## config.mk

```make
export PLATFORM = ihp-sg13g2
export DESIGN_NAME = pc_unit
export DESIGN_NICKNAME = d
export VERILOG_FILES = /design/src/rtl/pc_unit.sv
export SDC_FILE = /design/constraint.sdc
export NUM_CORES = 1
export LEC_CHECK = 0
export ABC_AREA = 1
export ABC_CLOCK_PERIOD_IN_PS = 4600
export BUFFER_PORTS_ARGS = -buffer_cell sg13g2_buf_2
export CELL_PAD_IN_SITES_DETAIL_PLACEMENT = 0
export CELL_PAD_IN_SITES_GLOBAL_PLACEMENT = 1
export CORE_AREA = 18 18 123 126
export CTS_BUF_LIST = sg13g2_buf_4 sg13g2_buf_8
export DETAILED_ROUTE_END_ITERATION = 12
export DIE_AREA = 0 0 141 144
export PLACE_DENSITY = 0.66
export SYNTH_ARGS = -nofsm -noshare
export SYNTH_HDL_FRONTEND = slang
export SYNTH_SLANG_ARGS = --single-unit
```

## constraint.sdc

```tcl
create_clock -name clk -period 4.6 [get_ports clk]
set_input_delay 0.46 -clock clk [delete_from_list [all_inputs] [get_ports clk]]
set_output_delay 0.46 -clock clk [all_outputs]
set_load 0.05 [all_outputs]
```

## src/rtl/pc_unit.sv

```systemverilog
// Program counter with sequential advance, redirect, stall and an optional
// circular return-address stack (enabled by defining PC_RAS_EN).
module pc_unit #(
    parameter int               WIDTH     = 32,
    parameter int               INC       = 4,
    parameter logic [WIDTH-1:0] RESET_VEC = '0,
    parameter int               RAS_DEPTH = 4
) (
    input  logic             clk,
    input  logic             reset,
    input  logic             stall,
    input  logic             load,
    input  logic [WIDTH-1:0] in_data,
    input  logic             call,
    input  logic             ret,
    output logic [WIDTH-1:0] out_data,
    output logic [4:0]       ras_count,
    output logic             ras_ovf,
    output logic             ras_unf
);

    localparam logic [WIDTH-1:0] INC_V = WIDTH'(INC);

    logic [WIDTH-1:0] pc_seq;
    logic [WIDTH-1:0] pc_next;

    assign pc_seq = out_data + INC_V;

`ifdef PC_RAS_EN
    localparam int              PTR_W   = (RAS_DEPTH > 1) ? $clog2(RAS_DEPTH) : 1;
    localparam logic [PTR_W-1:0] PTR_MAX = PTR_W'(RAS_DEPTH - 1);
    localparam logic [4:0]      CNT_MAX = 5'(RAS_DEPTH);

    if (RAS_DEPTH < 2 || RAS_DEPTH > 16) begin : g_depth_check
        $error("pc_unit: RAS_DEPTH must be in 2..16");
    end

    logic [WIDTH-1:0] stack_mem [RAS_DEPTH];
    logic [PTR_W-1:0] top_ptr;
    logic [PTR_W-1:0] top_inc;
    logic [PTR_W-1:0] top_dec;
    logic [PTR_W-1:0] top_next;
    logic [4:0]       count_next;
    logic             empty;
    logic             full;
    logic             do_push;
    logic             do_pop;
    logic             do_swap;
    logic             do_unf;
    logic             do_ovf;

    // top_ptr always names the newest entry; a push onto a full stack lands
    // on the oldest slot, which is exactly the overwrite we want.
    always_comb begin
        top_inc    = (top_ptr == PTR_MAX) ? '0 : top_ptr + 1'b1;
        top_dec    = (top_ptr == '0) ? PTR_MAX : top_ptr - 1'b1;
        empty      = (ras_count == 5'd0);
        full       = (ras_count == CNT_MAX);
        do_unf     = !stall && ret && empty;
        do_swap    = !stall && ret && !empty && load && call;
        do_pop     = !stall && ret && !empty && !(load && call);
        do_push    = !stall && !ret && load && call;
        do_ovf     = do_push && full;
        top_next   = top_ptr;
        count_next = ras_count;
        if (do_push) begin
            top_next = top_inc;
            if (!full) count_next = ras_count + 5'd1;
        end else if (do_pop) begin
            top_next   = top_dec;
            count_next = ras_count - 5'd1;
        end
    end

    always_comb begin
        pc_next = out_data;
        if (stall)              pc_next = out_data;
        else if (ret && !empty) pc_next = stack_mem[top_ptr];
        else if (ret)           pc_next = pc_seq;
        else if (load)          pc_next = in_data;
        else                    pc_next = pc_seq;
    end

    // Entry storage carries no reset; entries are only read when ras_count > 0.
    always_ff @(posedge clk) begin
        if (do_push)      stack_mem[top_inc] <= pc_seq;
        else if (do_swap) stack_mem[top_ptr] <= pc_seq;
    end

    always_ff @(posedge clk or posedge reset) begin
        if (reset) begin
            top_ptr   <= '0;
            ras_count <= 5'd0;
            ras_ovf   <= 1'b0;
            ras_unf   <= 1'b0;
        end else begin
            top_ptr   <= top_next;
            ras_count <= count_next;
            ras_ovf   <= do_ovf;
            ras_unf   <= do_unf;
        end
    end
`else
    logic unused_ras;

    assign unused_ras = call | ret | (RAS_DEPTH == 0);
    assign ras_count  = 5'd0;
    assign ras_ovf    = 1'b0;
    assign ras_unf    = 1'b0;

    always_comb begin
        pc_next = out_data;
        if (stall)     pc_next = out_data;
        else if (load) pc_next = in_data;
        else           pc_next = pc_seq;
    end
`endif

    always_ff @(posedge clk or posedge reset) begin
        if (reset) out_data <= RESET_VEC;
        else       out_data <= pc_next;
    end

endmodule

```

==> results.yml <==
synth:
  ys_types: 18
  synth_seq_area_share: 0.490
  ys_warn_count: 1
  synthesis.area_um2: 3200
  avgSynthCellArea_um2: 14.4
  ys_seq_elements: 32
  syn_inst: 222
floorplanning:
  chipWidth_um: 141
  die_y_um: 144
  core_area_um2: 11100
  io_pins: 77
  num_rows: 28
  initial_core_util: 0.289
  fp.dieArea_um2: 20300
  tap_cells: 0
final_layout:
  fillers: 763
  area.growth.synth_to_final_pct: 24.6
  drive_gt1_frac: 0.266
  largest_register: "out_data"
  final_area_um2: 3990
  final_cell_mix: "buf_2, nand2_1, dfrbpq_1"
  multi_input_area_um2: 1400
  nets: 345
  largest_registers: "out_data: 32 flops"
  antenna_cells: 0
  final_common_cell: "buf_2"
  largest_reg_flops: 32
  final-seq-area_um2: 1570
grt:
  grt_pass1_wl_um: 11800
  overflow: 0
  grt_use_total: 0.0528
  first_global_vias: 1842
  antenna_found_initial: 0
  grt_max_degree: 9
hold_path:
  hp-class: "flip-flop to flip-flop"
place:
  place_area_um2: 3860
  hpwl_um: 6020
  place_congestion: 0.528
  io_buffers: 67
drt:
  viasPerCell: 5.56
  route.detailed.wl_per_inst_um: 24.8
  metal3_length_um: 3520
  wl_metal2_um: 3930
  drtIter0Drc: 74
  drt_wl_total_um: 7550
  vias: 1697
  dr.pass1.iters: 4
  dr_wl_metal4_um: 99
  drc_errors: 0
  antenna_left: 0
timing:
  min_period_ns: 2.99
  tightest_slew_ns: 0.281
  drv_slew: 0
  fmax_ghz: 0.335
  drv_fanout: 0
  hold_viol_final: 0
  slew_headroom: 0.888
  setup_tns_ns: 0
  fin_worst_skew_ns: 0.00594
  rsz0062_at_grt: "false"
  period_share: 0.650
  finalSetupViolations: 0
setup_path:
  required_ns: 4.71
  cp-start-kind: "flip-flop"
  end_kind: "flip-flop"
  cpPeakStageDelay_ns: 0.28
  crit_top_cell: "nor3_2"
  crit_chain: "nand3_1 > nor3_2 > nand4_1 > nor3_2 > nand4_1 > nor3_2 > nand4_1 > nor3_2 > nand4_1 > nor3_2 > nand3_1 > nand2b_1 > nand3_1 > nand2_1"
  cp.arrival_ns: 3.10
  crit_slowest_cell: "nor3_2"
  critPathMaxFanout: 8
  critical_path_class: "flip-flop to flip-flop"
clock_network:
  path_clk_slew_ns: 0.04
  htreeDepth: 3
  clkLatencyLatePin_ns: 0.23
  ctsResizeCount: 0
  root_buffer: "buf_4"
  cts_tree: "built"
  cts.sinks: 32
  cts_buffers: 9
  cts_max_path_buffers: 2
  cts_hold_buffers: 0
  postCtsSetupBuffers: 0
power_and_ir_drop:
  peakVddDrop_uv: 1670
  p_leak_uw: 0.454
  cellPowerDensity_nw_per_um2: 189
flow_run:
  drv_cap: 0
run_status:
  status: "completed"
worst paths after layout:
path / from / end / slack [ns] / cells after the start
max: out_data[2] / out_data[31] / 1.61 / 14
min: out_data[0] / out_data[0] / 0.32 / 1
max reg2reg: out_data[2] / out_data[31] / 1.61 / 14
min reg2reg: out_data[0] / out_data[0] / 0.32 / 1
max in group asynchronous: reset / out_data[9] / 3.48 / 4
min in group asynchronous: reset / out_data[20] / 0.61 / 2
per-stage QoR:
step | total power (µW) | util | setup WS (ns) | hold slack (ns) | cells
floorplan | 561 | - | 2.01 | 0.437 | 228
global placement | 616 | 0.348 | 1.75 | 0.308 | 296
detailed placement | 618 | 0.348 | 1.60 | 0.311 | 296
CTS | 761 | 0.360 | 1.60 | 0.320 | 305
global route | 789 | 0.360 | 1.11 | 0.334 | 305
finish | 753 | 0.360 | 1.61 | 0.320 | 305
cell type report:
cell class / instances / area share
Multi-Input combinational cell: 152 / 0.350
Clock buffer: 9 / 0.0327
Sequential cell: 32 / 0.393
Inverter: 22 / 0.0300
Tie cell: 7 / 0.0127
Timing Repair Buffer: 83 / 0.181
cell usage after synthesis:
| cell | count | area [µm²] |
|---|---|---|
| nand3_1 | 21 | 191 |
| nand2_1 | 42 | 305 |
| tielo | 1 | 7.26 |
| nor2b_1 | 6 | 54.4 |
| nand4_1 | 5 | 54.4 |
| nand2b_1 | 11 | 99.8 |
| buf_1 | 14 | 102 |
| nand3b_1 | 1 | 12.7 |
| nor2_1 | 14 | 102 |
| mux2_1 | 2 | 36.3 |
| buf_2 | 1 | 9.07 |
| o21ai_1 | 13 | 118 |
| dfrbpq_1 | 32 | 1570 |
| inv_1 | 22 | 120 |
| nor3_2 | 5 | 81.6 |
| a21oi_1 | 2 | 18.1 |
| nor3_1 | 1 | 9.07 |
| a22oi_1 | 29 | 315 |
kinds of logic (layout without fill, tap and decap cells):
group / Yosys count / after routing / share of synthesized area
other: 1 / 7 / 0.00227
flip-flops: 32 / 32 / 0.490
buffers and inverters: 37 / 114 / 0.0720
multiplexers: 2 / 2 / 0.0113
AND/OR/NAND/NOR: 106 / 106 / 0.284
AO/OA/AOI/OAI: 44 / 44 / 0.141
power by group:
part | internal, µW | switching, µW
combinational | 52.7 | 115
sequential | 421 | 22.8
clock | 71.5 | 69.7
worst max-delay path, delay by kind of cell, from the launching register on:
kind	cells	cell delay, ns
flops	1	0.21
simple gates	14	2.64
metal layers:
layer / up-vias / share of wire / track usage
Metal5: - / 0 / 0
Metal2: 740 / 0.52 / 0.126
Metal1: 939 / - / -
Metal4: 0 / 0.013 / 0
Metal3: 18 / 0.47 / 0.0888
(Power assumes the default switching activity.)
